<file path="src/rtl/ll_tx_src.sv">
// LocalLink frame source: turns one (flag, byte length) command plus a payload
// word stream into an 8-word header followed by the payload, with LL framing.
module ll_tx_src #(
    parameter int LEN_W = 16
) (
    input  logic             CPMDMALLCLK,
    input  logic             DMALLRSTENGINEACK,
    input  logic             cmd_valid,
    output logic             cmd_ready,
    input  logic [31:0]      cmd_flag,
    input  logic [LEN_W-1:0] cmd_len,
    input  logic [31:0]      pl_data,
    input  logic             pl_valid,
    output logic             pl_ready,
    output logic [31:0]      DMALLTXD,
    output logic [3:0]       DMALLTXREM,
    output logic             DMALLTXSOFN,
    output logic             DMALLTXEOFN,
    output logic             DMALLTXSOPN,
    output logic             DMALLTXEOPN,
    output logic             DMALLTXSRCRDYN,
    input  logic             LLDMATXDSTRDYN,
    output logic             busy,
    output logic             frame_done,
    output logic             len_err
);

    typedef enum logic [1:0] {
        S_IDLE,
        S_HEAD,
        S_PAYLOAD
    } state_t;

    localparam logic [3:0] HDR_WORDS = 4'd8;

    state_t            state_q, state_d;
    logic [3:0]        hdr_cnt_q, hdr_cnt_d;
    logic [LEN_W-1:0]  words_q, words_d;
    logic              first_q, first_d;
    logic [31:0]       flag_q, flag_d;
    logic [LEN_W-1:0]  len_q, len_d;
    logic [31:0]       txd_q, txd_d;
    logic [3:0]        rem_q, rem_d;
    logic              sofn_q, sofn_d;
    logic              eofn_q, eofn_d;
    logic              sopn_q, sopn_d;
    logic              eopn_q, eopn_d;
    logic              srcrdyn_q, srcrdyn_d;
    logic              frame_done_q, frame_done_d;
    logic              len_err_q, len_err_d;

    logic rst;
    logic load;
    logic beat;
    logic cmd_acc;
    logic pl_acc;
    logic last_word;

    function automatic logic [LEN_W-1:0] words_of(input logic [LEN_W-1:0] len);
        logic [LEN_W:0] sum;
        sum = {1'b0, len} + (LEN_W+1)'(3);
        return LEN_W'(sum >> 2);
    endfunction

    // Active-low byte enables for the final word; a full word is 0000.
    function automatic logic [3:0] rem_of(input logic [1:0] tail);
        case (tail)
            2'd1:    return 4'b0111;
            2'd2:    return 4'b0011;
            2'd3:    return 4'b0001;
            default: return 4'b0000;
        endcase
    endfunction

    function automatic logic [31:0] hdr_word(input logic [3:0] idx,
                                             input logic [31:0] flag,
                                             input logic [LEN_W-1:0] len);
        case (idx)
            4'd4:    return flag;
            4'd5:    return {{(32-LEN_W){1'b0}}, len};
            default: return 32'h0000_0000;
        endcase
    endfunction

    assign rst       = DMALLRSTENGINEACK;
    // The output register may take a new word when it is empty or its beat is leaving.
    assign load      = srcrdyn_q | ~LLDMATXDSTRDYN;
    assign beat      = ~srcrdyn_q & ~LLDMATXDSTRDYN;
    assign cmd_ready = (state_q == S_IDLE) & ~rst;
    assign pl_ready  = (state_q == S_PAYLOAD) & load & (words_q != '0) & ~rst;
    assign cmd_acc   = cmd_valid & cmd_ready;
    assign pl_acc    = pl_valid & pl_ready;
    assign last_word = (words_q == LEN_W'(1));

    always_comb begin
        state_d      = state_q;
        hdr_cnt_d    = hdr_cnt_q;
        words_d      = words_q;
        first_d      = first_q;
        flag_d       = flag_q;
        len_d        = len_q;
        txd_d        = txd_q;
        rem_d        = rem_q;
        sofn_d       = sofn_q;
        eofn_d       = eofn_q;
        sopn_d       = sopn_q;
        eopn_d       = eopn_q;
        srcrdyn_d    = srcrdyn_q;
        frame_done_d = 1'b0;
        len_err_d    = 1'b0;

        case (state_q)
            S_IDLE: begin
                if (cmd_acc) begin
                    if (cmd_len == '0) begin
                        len_err_d = 1'b1;
                    end else begin
                        flag_d    = cmd_flag;
                        len_d     = cmd_len;
                        words_d   = words_of(cmd_len);
                        first_d   = 1'b1;
                        hdr_cnt_d = 4'd1;
                        txd_d     = 32'h0000_0000;
                        rem_d     = 4'b0000;
                        sofn_d    = 1'b0;
                        eofn_d    = 1'b1;
                        sopn_d    = 1'b1;
                        eopn_d    = 1'b1;
                        srcrdyn_d = 1'b0;
                        state_d   = S_HEAD;
                    end
                end
            end
            S_HEAD: begin
                if (load) begin
                    sofn_d = 1'b1;
                    if (hdr_cnt_q == HDR_WORDS) begin
                        srcrdyn_d = 1'b1;
                        state_d   = S_PAYLOAD;
                    end else begin
                        txd_d     = hdr_word(hdr_cnt_q, flag_q, len_q);
                        srcrdyn_d = 1'b0;
                        hdr_cnt_d = hdr_cnt_q + 4'd1;
                    end
                end
            end
            S_PAYLOAD: begin
                if (load) begin
                    if (pl_acc) begin
                        txd_d     = pl_data;
                        srcrdyn_d = 1'b0;
                        sopn_d    = ~first_q;
                        first_d   = 1'b0;
                        eopn_d    = ~last_word;
                        eofn_d    = ~last_word;
                        rem_d     = last_word ? rem_of(len_q[1:0]) : 4'b0000;
                        words_d   = words_q - LEN_W'(1);
                    end else begin
                        srcrdyn_d = 1'b1;
                        sopn_d    = 1'b1;
                        eopn_d    = 1'b1;
                        eofn_d    = 1'b1;
                        rem_d     = 4'b0000;
                    end
                end
                if (beat && words_q == '0) begin
                    frame_done_d = 1'b1;
                    state_d      = S_IDLE;
                end
            end
            default: state_d = S_IDLE;
        endcase
    end

    always_ff @(posedge CPMDMALLCLK) begin
        if (rst) begin
            state_q      <= S_IDLE;
            hdr_cnt_q    <= 4'd0;
            words_q      <= '0;
            first_q      <= 1'b0;
            txd_q        <= 32'h0000_0000;
            rem_q        <= 4'b0000;
            sofn_q       <= 1'b1;
            eofn_q       <= 1'b1;
            sopn_q       <= 1'b1;
            eopn_q       <= 1'b1;
            srcrdyn_q    <= 1'b1;
            frame_done_q <= 1'b0;
            len_err_q    <= 1'b0;
        end else begin
            state_q      <= state_d;
            hdr_cnt_q    <= hdr_cnt_d;
            words_q      <= words_d;
            first_q      <= first_d;
            txd_q        <= txd_d;
            rem_q        <= rem_d;
            sofn_q       <= sofn_d;
            eofn_q       <= eofn_d;
            sopn_q       <= sopn_d;
            eopn_q       <= eopn_d;
            srcrdyn_q    <= srcrdyn_d;
            frame_done_q <= frame_done_d;
            len_err_q    <= len_err_d;
        end
    end

    // Command fields are only meaningful while a frame is in flight.
    always_ff @(posedge CPMDMALLCLK) begin
        flag_q <= flag_d;
        len_q  <= len_d;
    end

    assign DMALLTXD       = txd_q;
    assign DMALLTXREM     = rem_q;
    assign DMALLTXSOFN    = sofn_q;
    assign DMALLTXEOFN    = eofn_q;
    assign DMALLTXSOPN    = sopn_q;
    assign DMALLTXEOPN    = eopn_q;
    assign DMALLTXSRCRDYN = srcrdyn_q;
    assign busy           = (state_q != S_IDLE);
    assign frame_done     = frame_done_q;
    assign len_err        = len_err_q;

endmodule

</file>
<file path="config.mk">
export PLATFORM = ihp-sg13g2
export DESIGN_NAME = ll_tx_src
export DESIGN_NICKNAME = d
export VERILOG_FILES = /design/src/rtl/ll_tx_src.sv
export SDC_FILE = /design/constraint.sdc
export NUM_CORES = 1
export LEC_CHECK = 0
export ABC_AREA = 1
export BUFFER_PORTS_ARGS = -buffer_cell sg13g2_buf_2
export CORE_MARGIN = 20
export CORE_UTILIZATION = 48
export CTS_CLUSTER_SIZE = 4
export DETAILED_ROUTE_END_ITERATION = 10
export PLACE_DENSITY = 0.77
export SLEW_MARGIN = 20
export SYNTH_ARGS = -nofsm -noshare
export SYNTH_HDL_FRONTEND = slang
export SYNTH_SLANG_ARGS = --single-unit
</file>
<file path="constraint.sdc">
create_clock -name CPMDMALLCLK -period 1.9 [get_ports CPMDMALLCLK]
set_clock_uncertainty 0.05 [all_clocks]
set_input_delay 0.19 -clock CPMDMALLCLK [delete_from_list [all_inputs] [get_ports CPMDMALLCLK]]
set_output_delay 0.19 -clock CPMDMALLCLK [all_outputs]
set_load 0.1 [all_outputs]
</file>
**After elaboration in Yosys (flattened, before gate mapping)**

Index checks and enable logic that the tools add are counted.

- Register bits: 113
- Logic and storage cells: 123
- Bits of input ports: 85
- Output and inout bits: 46

- $add $sub $neg: 3
- Mux-type cells: 53
- Equal/unequal tests: 17
- Bitwise gates (word level): 17
- Reductions and logical operators: 19

Operators by type and width:

| operator | number |
|---|---|
| two-way mux 32 bit | 6 |
| one-hot mux 32 bit (3 select lines) | 1 |
| two-way mux 16 bit | 4 |
| one-hot mux 32 bit (2 select lines) | 1 |
| two-way mux 4 bit | 9 |
| zero test 16 bit | 2 |
| one-hot mux 16 bit (2 select lines) | 1 |
| AND reduction 5 bit | 4 |
| adder 16 x 2 -> 17 bit, second input constant | 1 |
| two-way mux 1 bit | 17 |
| equality test 16 x 1 -> 1 bit, second input constant | 1 |
| one-hot mux 4 bit (2 select lines) | 2 |
| nonzero test 16 bit | 1 |
| subtractor 16 x 1 -> 16 bit, second input constant | 1 |
| != test 2 bit, second input constant | 7 |
| two-way mux 2 bit | 5 |
| inverter 1 bit | 9 |
| one-hot mux 3 bit (3 select lines) | 1 |
| equality test 4 x 3 -> 1 bit, second input constant | 2 |
| one-hot mux 1 bit (2 select lines) | 4 |
| AND reduction 4 bit | 2 |
| bitwise AND 1 bit | 7 |
| AND reduction 7 bit | 1 |
| equality test 2 bit, second input constant | 3 |
| other kinds (14) | 17 |

**Longest topological paths before layout**

Gate-level depths: netlist of the first run.

- Word-level depth: 9
- Mapped depth: 16

**Worst setup path before layout of the first run**

No wires, ideal clock.

- Kind: register -> register
- Start: reg state_q[0]
- End: reg txd_q[10] (netlist: DMALLTXD[10])
- Slack: -0.618 ns
- Stages on the path, launching flop included: 16
- Arrival time: 2.347 ns
- Period minus slack after synthesis: 2.518 ns
- Setup time: 0.121 ns
- Cells stage by stage: dfrbpq_1 nor2_2 inv_1 nor2_1 and2_1 nand2_1 buf_2 nand2_1 nand3_1 buf_1 a21oi_2 and2_1 buf_4 buf_8 nor2_1 nor2_1

RTL lines:

| element | line | source |
|---|---|---|
| from (decl) | 36 | `state_t state_q, state_d;` |
| from (signal assigned) | 191 | `state_q <= state_d;` |
| zero test 2 bit | 89 | `assign cmd_ready = (state_q == S_IDLE) & ~rst;` |
| bitwise AND 1 bit | 89 |  |
| named net cmd_ready | 9 | `output logic cmd_ready,` |
| bitwise AND 1 bit | 91 | `assign cmd_acc = cmd_valid & cmd_ready;` |
| != test 2 bit (no source line) | -- |  |
| AND reduction 7 bit (no source line) | -- |  |
| to (signal assigned) | 195 | `txd_q <= txd_d;` |
| to (decl) | 42 | `logic [31:0] txd_q, txd_d;` |

The timed path passes the listed nets, and every way through them passes these cells.
A chain may end at the register's enable or synchronous reset.

**Final worst setup path of the first run**

- Start: reg words_q[1]
- End: reg txd_q[1] (netlist: DMALLTXD[1])

- Word-level cells in the longest chain between the ends: 6

RTL lines:

| element | line | source |
|---|---|---|
| from (decl) | 38 | `logic [LEN_W-1:0] words_q, words_d;` |
| from (signal assigned) | 193 | `words_q <= words_d;` |
| nonzero test 16 bit | 90 | `assign pl_ready = (state_q == S_PAYLOAD) & load & (words_q != '0) & ~rst;` |
| bitwise AND 1 bit (2 in series) | 90 |  |
| bitwise AND 1 bit | 92 | `assign pl_acc = pl_valid & pl_ready;` |
| != test 2 bit (no source line) | -- |  |
| AND reduction 7 bit (no source line) | -- |  |

Every way passes these cells.

==> results of run 1 <==
## sequential cells by signal, indices dropped and copies added (netlist names)
signal / cells
DMALLTXD: 32
DMALLTXEOPN: 1
DMALLTXREM: 3
DMALLTXSOFN: 1
DMALLTXSOPN: 1
DMALLTXSRCRDYN: 1
first_q: 1
flag_q: 32
frame_done: 1
hdr_cnt_q: 4
len_err: 1
len_q: 16
state_q: 2
words_q: 16
## worst register-to-register path, stage delays in order (launching register included)
cell and delay [ns]:
dfrbpq_1 0.20, nor2_2 0.07, nand2_2 0.07, nor2_2 0.10, nand2_2 0.08, nor3_2 0.10
nand2_2 0.09, nor2_2 0.10, nand2_2 0.08, nand3_1 0.10, nand2_2 0.09, buf_4 0.12
buf_4 0.09, buf_1 0.09, nand3_1 0.05, nand2_1 0.07, nor2_1 0.06
## cells by family (layout without fill, tap and decap cells)
family / Yosys count / after routing
AND/OR/NAND/NOR: 339 / 339
AO/OA/AOI/OAI: 163 / 163
buffers and inverters: 126 / 323
flip-flops: 112 / 112
XOR/XNOR: 6 / 6
multiplexers: 5 / 5
other: 2 / 113
## per-stage QoR
step                      setup TNS [ns]  utilization (%)  total power, uW  std cells
after floorplan                   -0.818                -             4550        864
after global placement            -0.141             58.5             4820       1018
after detailed placement          -0.787             58.5             4840       1018
after CTS                              0             62.7             6890       1054
after global routing                   0             63.1             7120       1061
final                                  0             63.1             6860       1061
## power by group
group	switching, uW	total (uW)	internal, uW
registers	104	3680	3570
clock network	683	2030	1350
logic	827	1150	321
## layer usage
| metal | wire length, um | part of all wire (%) | up-vias |
|---|---|---|---|
| Metal2 | 12200 | 52 | 2362 |
| Metal3 | 11100 | 47 | 65 |
| Metal4 | 354 | 1.5 | 0 |
| Metal1 | - | - | 3052 |
| Metal5 | 0 | 0 | - |
## worst paths after layout
check	startpoint	endpoint	slack [ns]	cells past startpoint
worst max register to register	words_q[1]	DMALLTXD[1]	0.16	16
worst max-delay path	words_q[1]	DMALLTXD[1]	0.16	16
worst min-delay path	cmd_flag[27]	flag_q[27]	0.02	3
worst min register to register	len_q[15]	len_q[15]	0.24	2
## timing repair
action / CTS / global route
setup buffers: 0 / 4
setup endpoints to repair: 0 / 13
hold buffers: 4 / 3
gates resized for setup: 0 / 2
hold endpoints to repair: 4 / 3
## final cells by class
| class | instances | area share [%] |
|---|---|---|
| inverter | 77 | 3.16 |
| timing repair buffer | 214 | 13.4 |
| tie | 113 | 5.87 |
| multi-input combinational | 513 | 32.1 |
| sequential | 112 | 39.3 |
| clock buffer | 32 | 6.15 |
## placed cells by master, fill, tap and decap left out, types with 6 or more instances in the layout
master | netlist | final
buf_2 | 8 | 133
xnor2_1 | 6 | 6
buf_1 | 34 | 87
nand3_1 | 42 | 42
buf_16 | 1 | 16
nor2_1 | 127 | 126
dfrbpq_1 | 112 | 111
a22oi_1 | 17 | 17
dlygate4sd3_1 | 0 | 7
nand2_2 | 6 | 7
tiehi | 1 | 112
inv_1 | 74 | 73
nor3_1 | 34 | 34
nor2_2 | 5 | 6
nand4_1 | 7 | 7
o21ai_1 | 49 | 49
a21oi_1 | 91 | 91
nand2_1 | 95 | 94
==> impl_metrics.xml, run 1 <==
<?xml version="1.0" encoding="UTF-8"?>
<metrics>
  <group name="layout">
    <metric name="fillers" unit="">1215</metric>
    <metric name="register_area" unit="um^2">5490</metric>
    <metric name="combined_area_of_the_multi_input_logic_cells" unit="um^2">4490</metric>
    <metric name="fin_area" unit="um^2">14000</metric>
    <metric name="synthToLayoutAreaGrowth" unit="%">28.1</metric>
    <metric name="antenna_cells" unit="">0</metric>
    <metric name="final_nets" unit="">1133</metric>
    <metric name="layout-drive-gt1-share" unit="%">16.7</metric>
  </group>
  <group name="global_routing">
    <metric name="metal3_track_usage_gr" unit="%">14.7</metric>
    <metric name="grt_pass1_wl" unit="um">36100</metric>
    <metric name="grt.busiest_layer" unit="">Metal2</metric>
    <metric name="grt_usage" unit="%">8.83</metric>
    <metric name="grt_start_max_net_pins" unit="">17</metric>
    <metric name="globalRoute.totalOverflow" unit="">0</metric>
    <metric name="grt.metal2_usage" unit="%">21.3</metric>
    <metric name="grt_use_metal4" unit="%">0.0370</metric>
    <metric name="grt_antenna_before_repair" unit="">0</metric>
    <metric name="first_global_vias" unit="">5594</metric>
  </group>
  <group name="clock_network">
    <metric name="htree_num_levels" unit="">4</metric>
    <metric name="cts_tree" unit="">built</metric>
    <metric name="path_clk_slew" unit="ns">0.03</metric>
    <metric name="clock_tree.root_cell" unit="">buf_8</metric>
    <metric name="numCtsBuffers" unit="">17</metric>
    <metric name="cts.sink_count" unit="">112</metric>
    <metric name="worstSkewPairLatency" unit="ns">0.30</metric>
    <metric name="cts-root-to-sink-buffers" unit="">2</metric>
  </group>
  <group name="die">
    <metric name="die_outline_area" unit="um^2">36400</metric>
    <metric name="num_rows" unit="">39</metric>
    <metric name="die_width" unit="um">191</metric>
    <metric name="num_io_pins" unit="">131</metric>
    <metric name="area_of_the_core" unit="um^2">22100</metric>
    <metric name="well_tap_count" unit="">0</metric>
    <metric name="start_util" unit="%">49.2</metric>
    <metric name="die_h" unit="um">191</metric>
  </group>
  <group name="timing">
    <metric name="tightestPinTransition" unit="ns">0.315</metric>
    <metric name="finalCritPeriodShare" unit="%">91.3</metric>
    <metric name="report.final.slew_viol_count" unit="">0</metric>
    <metric name="timing.max_slew.rel_slack" unit="%">87.4</metric>
    <metric name="max_freq" unit="MHz">576</metric>
    <metric name="drv_fanout" unit="">1</metric>
    <metric name="rsz_0062_raised_after_global_routing" unit="">false</metric>
    <metric name="hold_violations" unit="">0</metric>
    <metric name="fin_hold_ws" unit="ns">0.0182</metric>
    <metric name="period_minus_slack" unit="ns">1.74</metric>
    <metric name="timing.final.ws_setup" unit="ns">0.165</metric>
    <metric name="total_setup_violations_reported_at_the_end_of_the_flow" unit="">0</metric>
  </group>
  <group name="logic_synthesis">
    <metric name="post_synth.cell_area_avg" unit="um^2">14.5</metric>
    <metric name="yosys_most_used_dff" unit="">dfrbpq_1</metric>
    <metric name="post_synth_num_cell_types" unit="">33</metric>
    <metric name="post_synth_xor_area_fraction" unit="%">0.799</metric>
    <metric name="yosys.area.top_type_share" unit="%">50.3</metric>
    <metric name="synthesis.instances" unit="">753</metric>
    <metric name="synth_most_common_cell" unit="">nor2_1</metric>
    <metric name="ys_seq_elements" unit="">112</metric>
    <metric name="synth_area_leaders" unit="">dfrbpq_1, nor2_1, a21oi_1, nand2_1, o21ai_1</metric>
    <metric name="netlist_top_cells_count" unit="">nor2_1, dfrbpq_1, nand2_1, a21oi_1, inv_1</metric>
    <metric name="main_combinational_cell_family_by_area_after_synthesis" unit="">simple AND/OR/NAND/NOR gates</metric>
    <metric name="synthMuxAreaShare" unit="%">0.832</metric>
    <metric name="cell_area_synth" unit="um^2">10900</metric>
    <metric name="synth_compound_area_share" unit="%">14.1</metric>
    <metric name="yosys.area_share.simple" unit="%">25.3</metric>
    <metric name="synth_sequential_area_ratio" unit="%">50.3</metric>
    <metric name="synth-warning-count" unit="">1</metric>
    <metric name="synth_area_leader_cell" unit="">dfrbpq_1</metric>
  </group>
  <group name="route">
    <metric name="post_drt_wl_per_cell" unit="um">22.3</metric>
    <metric name="drtIter0Drc" unit="">256</metric>
    <metric name="drt_wl_total" unit="um">23600</metric>
    <metric name="vias_per_cell" unit="">5.16</metric>
    <metric name="vias" unit="">5479</metric>
    <metric name="drtAntennaViolNets" unit="">0</metric>
    <metric name="drt_pre_antenna_iters" unit="">4</metric>
    <metric name="drt_drc" unit="">0</metric>
  </group>
  <group name="place">
    <metric name="post-place-ws" unit="ns">-0.0780</metric>
    <metric name="detailed_place_hpwl" unit="um">19500</metric>
    <metric name="place_congestion" unit="">0.556</metric>
    <metric name="placement.cell_area" unit="um^2">13000</metric>
    <metric name="port_buffers" unit="">129</metric>
  </group>
  <group name="run_status">
    <metric name="result_of_the_run" unit="">finished, violations left</metric>
    <metric name="violations" unit="">max-fanout violations</metric>
  </group>
  <group name="critical_path">
    <metric name="cpLargestDelayFamily" unit="">simple AND/OR/NAND/NOR gates</metric>
    <metric name="cp_slowest_stage_delay" unit="ns">0.20</metric>
    <metric name="worst_path_most_repeated_cell" unit="">nand2_2</metric>
    <metric name="timing.critical_path.buf_inv" unit="">3</metric>
    <metric name="crit_path_max_fanout" unit="">8</metric>
    <metric name="worstPathRequired" unit="ns">2.03</metric>
    <metric name="arrival" unit="ns">1.87</metric>
    <metric name="worstSetupEndpointType" unit="">register</metric>
    <metric name="critPathSlowestCell" unit="">dfrbpq_1</metric>
    <metric name="critical_path.cell_chain" unit="">nor2_2, nand2_2, nor2_2, nand2_2, nor3_2, nand2_2, nor2_2, nand2_2, nand3_1, nand2_2, buf_4, buf_4, buf_1, nand3_1, nand2_1, nor2_1</metric>
    <metric name="timing.critical_path.from_type" unit="">register</metric>
    <metric name="worstSetupPathType" unit="">register to register</metric>
  </group>
  <group name="power_and_ir_drop">
    <metric name="total_leakage_power" unit="uW">0.581</metric>
    <metric name="worst_voltage_drop_across_the_vdd_grid" unit="V">0.00751</metric>
    <metric name="power.density_cell_area" unit="nW/um^2">491</metric>
  </group>
  <group name="job">
    <metric name="maxCapViolations" unit="">0</metric>
  </group>
  <group name="hold_path">
    <metric name="holdCritPathClass" unit="">input pin to register</metric>
  </group>
</metrics>
No activity file was read; power rests on OpenSTA's default activity.
==> inputs of run 2 (changes only) <==
--- a/config.mk
+++ b/config.mk
@@ -12,6 +12,7 @@
 export CTS_CLUSTER_SIZE = 4
 export DETAILED_ROUTE_END_ITERATION = 10
 export PLACE_DENSITY = 0.77
+export RECOVER_POWER = 50
 export SLEW_MARGIN = 20
 export SYNTH_ARGS = -nofsm -noshare
 export SYNTH_HDL_FRONTEND = slang
==> impl_metrics.xml, run 2 (same netlist as run 1, synthesis figures left out) <==
<?xml version="1.0" encoding="UTF-8"?>
<metrics>
  <group name="run_status">
    <metric name="result_of_the_run" unit="">finished, violations left</metric>
    <metric name="violations" unit="">max-fanout violations</metric>
  </group>
  <group name="route">
    <metric name="vias_per_cell" unit="">5.21</metric>
    <metric name="drtIter0Drc" unit="">261</metric>
    <metric name="metal4_length" unit="um">414</metric>
    <metric name="drt_pre_antenna_iters" unit="">4</metric>
    <metric name="maxUsedRoutingLayer" unit="">Metal4</metric>
    <metric name="vias" unit="">5524</metric>
    <metric name="drtAntennaViolNets" unit="">0</metric>
    <metric name="drt_wl_total" unit="um">23500</metric>
    <metric name="wl_metal3" unit="um">11000</metric>
    <metric name="drt_drc" unit="">0</metric>
    <metric name="detail_route.wirelength.metal2" unit="um">12100</metric>
    <metric name="post_drt_wl_per_cell" unit="um">22.2</metric>
  </group>
  <group name="timing">
    <metric name="total_setup_violations_reported_at_the_end_of_the_flow" unit="">0</metric>
    <metric name="drv_fanout" unit="">1</metric>
    <metric name="max_freq" unit="MHz">577</metric>
    <metric name="report.final.slew_viol_count" unit="">0</metric>
    <metric name="hold_violations" unit="">0</metric>
    <metric name="fin_hold_ws" unit="ns">0.0189</metric>
    <metric name="period_minus_slack" unit="ns">1.73</metric>
    <metric name="finalCritPeriodShare" unit="%">91.2</metric>
    <metric name="timing.max_slew.rel_slack" unit="%">82.6</metric>
    <metric name="tightestPinTransition" unit="ns">0.437</metric>
    <metric name="rsz_0062_raised_after_global_routing" unit="">false</metric>
  </group>
  <group name="place">
    <metric name="port_buffers" unit="">129</metric>
    <metric name="place_congestion" unit="">0.556</metric>
    <metric name="detailed_place_hpwl" unit="um">19500</metric>
  </group>
  <group name="die">
    <metric name="die_width" unit="um">191</metric>
    <metric name="start_util" unit="%">49.2</metric>
    <metric name="area_of_the_core" unit="um^2">22100</metric>
    <metric name="die_h" unit="um">191</metric>
    <metric name="num_io_pins" unit="">131</metric>
    <metric name="num_rows" unit="">39</metric>
    <metric name="well_tap_count" unit="">0</metric>
    <metric name="die_outline_area" unit="um^2">36400</metric>
  </group>
  <group name="critical_path">
    <metric name="regToRegEndpoint" unit="">DMALLTXD[1]</metric>
    <metric name="setup.worst_path.end" unit="">DMALLTXD[1]</metric>
    <metric name="crit_path_max_fanout" unit="">8</metric>
    <metric name="timing.critical_path.from_type" unit="">register</metric>
    <metric name="ff2ff_setup_slack" unit="ns">0.17</metric>
    <metric name="timing.reg2reg.worst_path_depth" unit="">16</metric>
    <metric name="arrival" unit="ns">1.87</metric>
    <metric name="worstPathRequired" unit="ns">2.03</metric>
    <metric name="critical_path.startpoint" unit="">words_q[1]</metric>
    <metric name="worstSetupPathType" unit="">register to register</metric>
    <metric name="worstSetupEndpointType" unit="">register</metric>
    <metric name="reg2reg_from" unit="">words_q[1]</metric>
  </group>
  <group name="layout">
    <metric name="fillers" unit="">1237</metric>
    <metric name="layout-drive-gt1-share" unit="%">12.3</metric>
    <metric name="register_area" unit="um^2">5490</metric>
    <metric name="layout_commonest_cell" unit="">buf_1</metric>
    <metric name="synthToLayoutAreaGrowth" unit="%">27.3</metric>
    <metric name="final_nets" unit="">1133</metric>
    <metric name="combined_area_of_the_multi_input_logic_cells" unit="um^2">4480</metric>
    <metric name="utilization" unit="%">62.7</metric>
    <metric name="final_cell_mix" unit="">buf_1, nor2_1, tiehi</metric>
    <metric name="antenna_cells" unit="">0</metric>
  </group>
  <group name="clock_network">
    <metric name="cts_tree" unit="">built</metric>
    <metric name="htree_num_levels" unit="">4</metric>
    <metric name="clock_tree.root_cell" unit="">buf_8</metric>
    <metric name="numCtsBuffers" unit="">17</metric>
    <metric name="worstSkewPairLatency" unit="ns">0.30</metric>
    <metric name="cts-root-to-sink-buffers" unit="">2</metric>
    <metric name="path_clk_slew" unit="ns">0.03</metric>
    <metric name="cts.sink_count" unit="">112</metric>
  </group>
  <group name="global_routing">
    <metric name="first_global_vias" unit="">5594</metric>
    <metric name="grt_pass1_wl" unit="um">36100</metric>
    <metric name="grt_start_max_net_pins" unit="">17</metric>
    <metric name="globalRoute.totalOverflow" unit="">0</metric>
    <metric name="grt_usage" unit="%">8.83</metric>
    <metric name="grt_antenna_before_repair" unit="">0</metric>
  </group>
  <group name="hold_path">
    <metric name="holdCritPathClass" unit="">input pin to register</metric>
    <metric name="worst_hold_path_startpoint" unit="">cmd_flag[27]</metric>
  </group>
  <group name="power_and_ir_drop">
    <metric name="worst_voltage_drop_across_the_vdd_grid" unit="V">0.00688</metric>
    <metric name="total_leakage_power" unit="uW">0.580</metric>
    <metric name="power.density_cell_area" unit="nW/um^2">492</metric>
  </group>
  <group name="job">
    <metric name="maxCapViolations" unit="">0</metric>
  </group>
</metrics>
==> run 2: stage by stage <==
| step | setup WS [ns] | area [um^2] | instances | TNS (ns) | power [uW] |
|---|---|---|---|---|---|
| floorplan | -0.0284 | 11700 | 864 | -0.818 | 4550 |
| global placement | -0.0394 | 13000 | 1018 | -0.141 | 4820 |
| detailed placement | -0.0780 | 13000 | 1018 | -0.787 | 4840 |
| CTS | 0.128 | 13900 | 1054 | 0 | 6890 |
| global route | 0.00218 | 13900 | 1061 | 0 | 7090 |
| finish | 0.167 | 13900 | 1061 | 0 | 6830 |
==> run 2: worst min-delay path by stage <==
stage               cells after the start          to  slack (ns)
finish                                  3  flag_q[27]        0.02
CTS                                     3   flag_q[5]      0.0009
global placement                        2   len_q[15]        0.23
floorplan                               2   len_q[10]        0.22
detailed placement                      2   len_q[10]        0.23
global route                            3   flag_q[0]       0.003
==> run 2: power by group <==
group | switching (uW) | internal [uW]
sequential | 101 | 3570
combinational | 825 | 296
clock | 682 | 1350
total | 1610 | 5220
==> run 2: routing by layer <==
layer | GRT usage (%) | vias up
Metal5 | 0 | -
Metal4 | 0.0370 | 0
Metal3 | 14.7 | 89
Metal2 | 21.3 | 2384
Metal1 | - | 3051
==> run 2: worst max-delay path: stages, from the launching register on <==
cell and delay [ns]:
dfrbpq_1 0.20, nor2_2 0.07, nand2_2 0.07, nor2_2 0.10, nand2_2 0.08, nor3_2 0.10, nand2_2 0.09, nor2_2 0.10
nand2_2 0.08, nand3_1 0.10, nand2_2 0.09, buf_4 0.11, buf_4 0.09, buf_1 0.09, nand3_1 0.05, nand2_1 0.07
nor2_1 0.06
==> run 2: layout make-up <==
| type | count | share of cell area [%] |
|---|---|---|
| Sequential cell | 112 | 39.5 |
| Inverter | 77 | 3.18 |
| Timing Repair Buffer | 214 | 12.9 |
| Multi-Input combinational cell | 513 | 32.3 |
| Clock buffer | 32 | 6.18 |
| Tie cell | 113 | 5.91 |
==> run 2: what timing repair did <==
action	4_1_cts	5_1_grt
resized for setup	0	2
hold buffers	4	3
endpoints found under the hold margin	4	3
setup endpoints to repair	0	13
setup buffers	0	4
==> inputs of run 3 (changes only) <==
--- a/config.mk
+++ b/config.mk
@@ -5,13 +5,12 @@
 export SDC_FILE = /design/constraint.sdc
 export NUM_CORES = 1
 export LEC_CHECK = 0
-export ABC_AREA = 1
 export BUFFER_PORTS_ARGS = -buffer_cell sg13g2_buf_2
 export CORE_MARGIN = 20
 export CORE_UTILIZATION = 48
 export CTS_CLUSTER_SIZE = 4
 export DETAILED_ROUTE_END_ITERATION = 10
-export PLACE_DENSITY = 0.77
+export PLACE_DENSITY = 0.78
 export RECOVER_POWER = 50
 export SLEW_MARGIN = 20
 export SYNTH_ARGS = -nofsm -noshare
==> impl_metrics.xml, run 3 <==
<?xml version="1.0" encoding="UTF-8"?>
<metrics>
  <group name="logic_synthesis">
    <metric name="yosys_most_used_dff" unit="">dfrbpq_1</metric>
    <metric name="post_synth.cell_area_avg" unit="um^2">18.0</metric>
    <metric name="post_synth_num_cell_types" unit="">33</metric>
    <metric name="yosys.area.top_type_share" unit="%">53.0</metric>
    <metric name="synth_most_common_cell" unit="">dfrbpq_1</metric>
    <metric name="synth_area_leader_cell" unit="">dfrbpq_1</metric>
    <metric name="synth_sequential_area_ratio" unit="%">53.0</metric>
    <metric name="synth-warning-count" unit="">1</metric>
    <metric name="cell_area_synth" unit="um^2">10400</metric>
    <metric name="ys_seq_elements" unit="">112</metric>
    <metric name="synthesis.instances" unit="">574</metric>
    <metric name="synth_area_leaders" unit="">dfrbpq_1, mux2_1, o21ai_1, a22oi_1, a21oi_1</metric>
    <metric name="netlist_top_cells_count" unit="">dfrbpq_1, o21ai_1, mux2_1, a22oi_1, a21oi_1</metric>
  </group>
  <group name="clock_network">
    <metric name="cts_setup_buffers" unit="">0</metric>
    <metric name="clock_tree.root_cell" unit="">buf_8</metric>
    <metric name="post_cts_hold_buffer_count" unit="">0</metric>
    <metric name="cts.sink_count" unit="">112</metric>
    <metric name="worstSkewPairLatency" unit="ns">0.30</metric>
    <metric name="cts_tree" unit="">built</metric>
    <metric name="path_clk_slew" unit="ns">0.03</metric>
    <metric name="cts-root-to-sink-buffers" unit="">2</metric>
    <metric name="postCtsResizedCells" unit="">0</metric>
    <metric name="numCtsBuffers" unit="">17</metric>
    <metric name="htree_num_levels" unit="">4</metric>
  </group>
  <group name="route">
    <metric name="drt_wl_total" unit="um">23100</metric>
    <metric name="drtIter0Drc" unit="">303</metric>
    <metric name="drt_drc" unit="">0</metric>
    <metric name="wl_metal3" unit="um">9990</metric>
    <metric name="metal4_length" unit="um">901</metric>
    <metric name="vias_per_cell" unit="">5.93</metric>
    <metric name="drtAntennaViolNets" unit="">0</metric>
    <metric name="maxUsedRoutingLayer" unit="">Metal5</metric>
    <metric name="post_drt_wl_per_cell" unit="um">27.2</metric>
    <metric name="detail_route.wirelength.metal2" unit="um">12200</metric>
    <metric name="vias" unit="">5022</metric>
    <metric name="drt_pre_antenna_iters" unit="">5</metric>
  </group>
  <group name="global_routing">
    <metric name="first_global_vias" unit="">5056</metric>
    <metric name="grt_pass1_wl" unit="um">34800</metric>
    <metric name="grt_antenna_before_repair" unit="">0</metric>
    <metric name="grt_usage" unit="%">8.89</metric>
    <metric name="grt_start_max_net_pins" unit="">17</metric>
    <metric name="globalRoute.totalOverflow" unit="">0</metric>
  </group>
  <group name="critical_path">
    <metric name="crit_path_max_fanout" unit="">6</metric>
    <metric name="critical_path.startpoint" unit="">words_q[7]</metric>
    <metric name="worstSetupEndpointType" unit="">output port</metric>
    <metric name="worstSetupPathType" unit="">register to output port</metric>
    <metric name="reg2reg_from" unit="">state_q[1]</metric>
    <metric name="timing.critical_path.from_type" unit="">register</metric>
    <metric name="worstPathRequired" unit="ns">1.66</metric>
    <metric name="arrival" unit="ns">1.52</metric>
  </group>
  <group name="power_and_ir_drop">
    <metric name="total_leakage_power" unit="uW">0.577</metric>
    <metric name="power.density_cell_area" unit="nW/um^2">485</metric>
    <metric name="worst_voltage_drop_across_the_vdd_grid" unit="V">0.00678</metric>
  </group>
  <group name="layout">
    <metric name="final_nets" unit="">934</metric>
    <metric name="layout-drive-gt1-share" unit="%">15.7</metric>
    <metric name="combined_area_of_the_multi_input_logic_cells" unit="um^2">4220</metric>
    <metric name="fillers" unit="">1085</metric>
    <metric name="synthToLayoutAreaGrowth" unit="%">26.1</metric>
    <metric name="antenna_cells" unit="">0</metric>
    <metric name="register_area" unit="um^2">5490</metric>
    <metric name="final_cell_mix" unit="">dfrbpq_1, tiehi, buf_1</metric>
  </group>
  <group name="timing">
    <metric name="finalCritPeriodShare" unit="%">92.7</metric>
    <metric name="fin_hold_ws" unit="ns">0.0338</metric>
    <metric name="tightestPinTransition" unit="ns">0.442</metric>
    <metric name="max_freq" unit="MHz">568</metric>
    <metric name="drv_fanout" unit="">1</metric>
    <metric name="timing.max_slew.rel_slack" unit="%">82.4</metric>
    <metric name="hold_violations" unit="">0</metric>
    <metric name="rsz_0062_raised_after_global_routing" unit="">false</metric>
    <metric name="period_minus_slack" unit="ns">1.76</metric>
    <metric name="setup-tns-final" unit="ns">0</metric>
    <metric name="report.final.slew_viol_count" unit="">0</metric>
    <metric name="total_setup_violations_reported_at_the_end_of_the_flow" unit="">0</metric>
  </group>
  <group name="die">
    <metric name="start_util" unit="%">49.2</metric>
    <metric name="die_h" unit="um">187</metric>
    <metric name="area_of_the_core" unit="um^2">21000</metric>
    <metric name="die_outline_area" unit="um^2">34900</metric>
    <metric name="num_rows" unit="">38</metric>
    <metric name="die_width" unit="um">187</metric>
    <metric name="well_tap_count" unit="">0</metric>
    <metric name="num_io_pins" unit="">131</metric>
  </group>
  <group name="place">
    <metric name="detailed_place_hpwl" unit="um">18800</metric>
    <metric name="port_buffers" unit="">129</metric>
    <metric name="place_congestion" unit="">0.573</metric>
  </group>
  <group name="hold_path">
    <metric name="holdCritPathClass" unit="">input pin to register</metric>
    <metric name="worst_hold_path_startpoint" unit="">cmd_flag[24]</metric>
  </group>
  <group name="run_status">
    <metric name="violations" unit="">max-fanout violations</metric>
    <metric name="result_of_the_run" unit="">finished, violations left</metric>
  </group>
  <group name="job">
    <metric name="maxCapViolations" unit="">0</metric>
  </group>
</metrics>
==> run 3: cell types whose count changed after synthesis, moves of 32 or more <==
cell / delta
inv_1: -46
mux2_1: +41
nor2_1: -104
nand2_1: -59
a21oi_1: -52
o21ai_1: +32
==> run 3: layer usage <==
layer / track usage (%) / up-vias
Metal5: 0 / -
Metal4: 0.156 / 5
Metal3: 13.8 / 177
Metal2: 22.6 / 2285
Metal1: - / 2555
==> run 3: metrics by stage <==
| stage | utilization, % | power (uW) | instances | setup WS [ns] | area (um^2) |
|---|---|---|---|---|---|
| finish | 62.1 | 6330 | 847 | 0.138 | 13100 |
| global route | 62.1 | 6510 | 847 | 0.0446 | 13100 |
| CTS | 62.6 | 6380 | 847 | 0.141 | 13200 |
| detailed placement | 59.1 | 4460 | 830 | 0.266 | 12400 |
| global placement | 59.1 | 4430 | 830 | 0.274 | 12400 |
| floorplan | - | 4220 | 685 | 0.0229 | 11200 |
==> run 3: path summary, 6_finish.rpt <==
check | end | slack (ns) | depth (start not counted)
worst max-delay path | pl_ready | 0.14 | 5
worst min-delay path | flag_q[24] | 0.03 | 2
worst max register to register | flag_q[11] | 0.17 | 7
worst min register to register | DMALLTXD[0] | 0.24 | 2
==> run 3: cell families after synthesis <==
| kind of cell | Yosys count | share of synthesized area [%] |
|---|---|---|
| AND/OR/NAND/NOR | 136 | 12.3 |
| other | 2 | 0.140 |
| multiplexers | 46 | 8.06 |
| AO/OA/AOI/OAI | 188 | 18.4 |
| buffers and inverters | 76 | 6.10 |
| XOR/XNOR | 14 | 1.96 |
| flip-flops | 112 | 53.0 |
==> run 3: power breakdown <==
| part | internal (uW) | switching (uW) |
|---|---|---|
| Combinational | 267 | 527 |
| Clock | 1260 | 652 |
| Sequential | 3510 | 114 |
==> run 3: final cells by class <==
cell class	count	share of cell area [%]
Clock buffer	17	5.74
Inverter	28	1.17
Multi-Input combinational cell	384	32.3
Sequential cell	112	42.0
Tie cell	113	6.28
Timing Repair Buffer	193	12.5
==> run 3: worst max-delay path, cell delays in order (launching register included) <==
cell and delay, ns:
dfrbpq_1 0.19, or3_1 0.20, nor4_2 0.30, a21oi_1 0.26, and2_1 0.17, buf_16 0.10
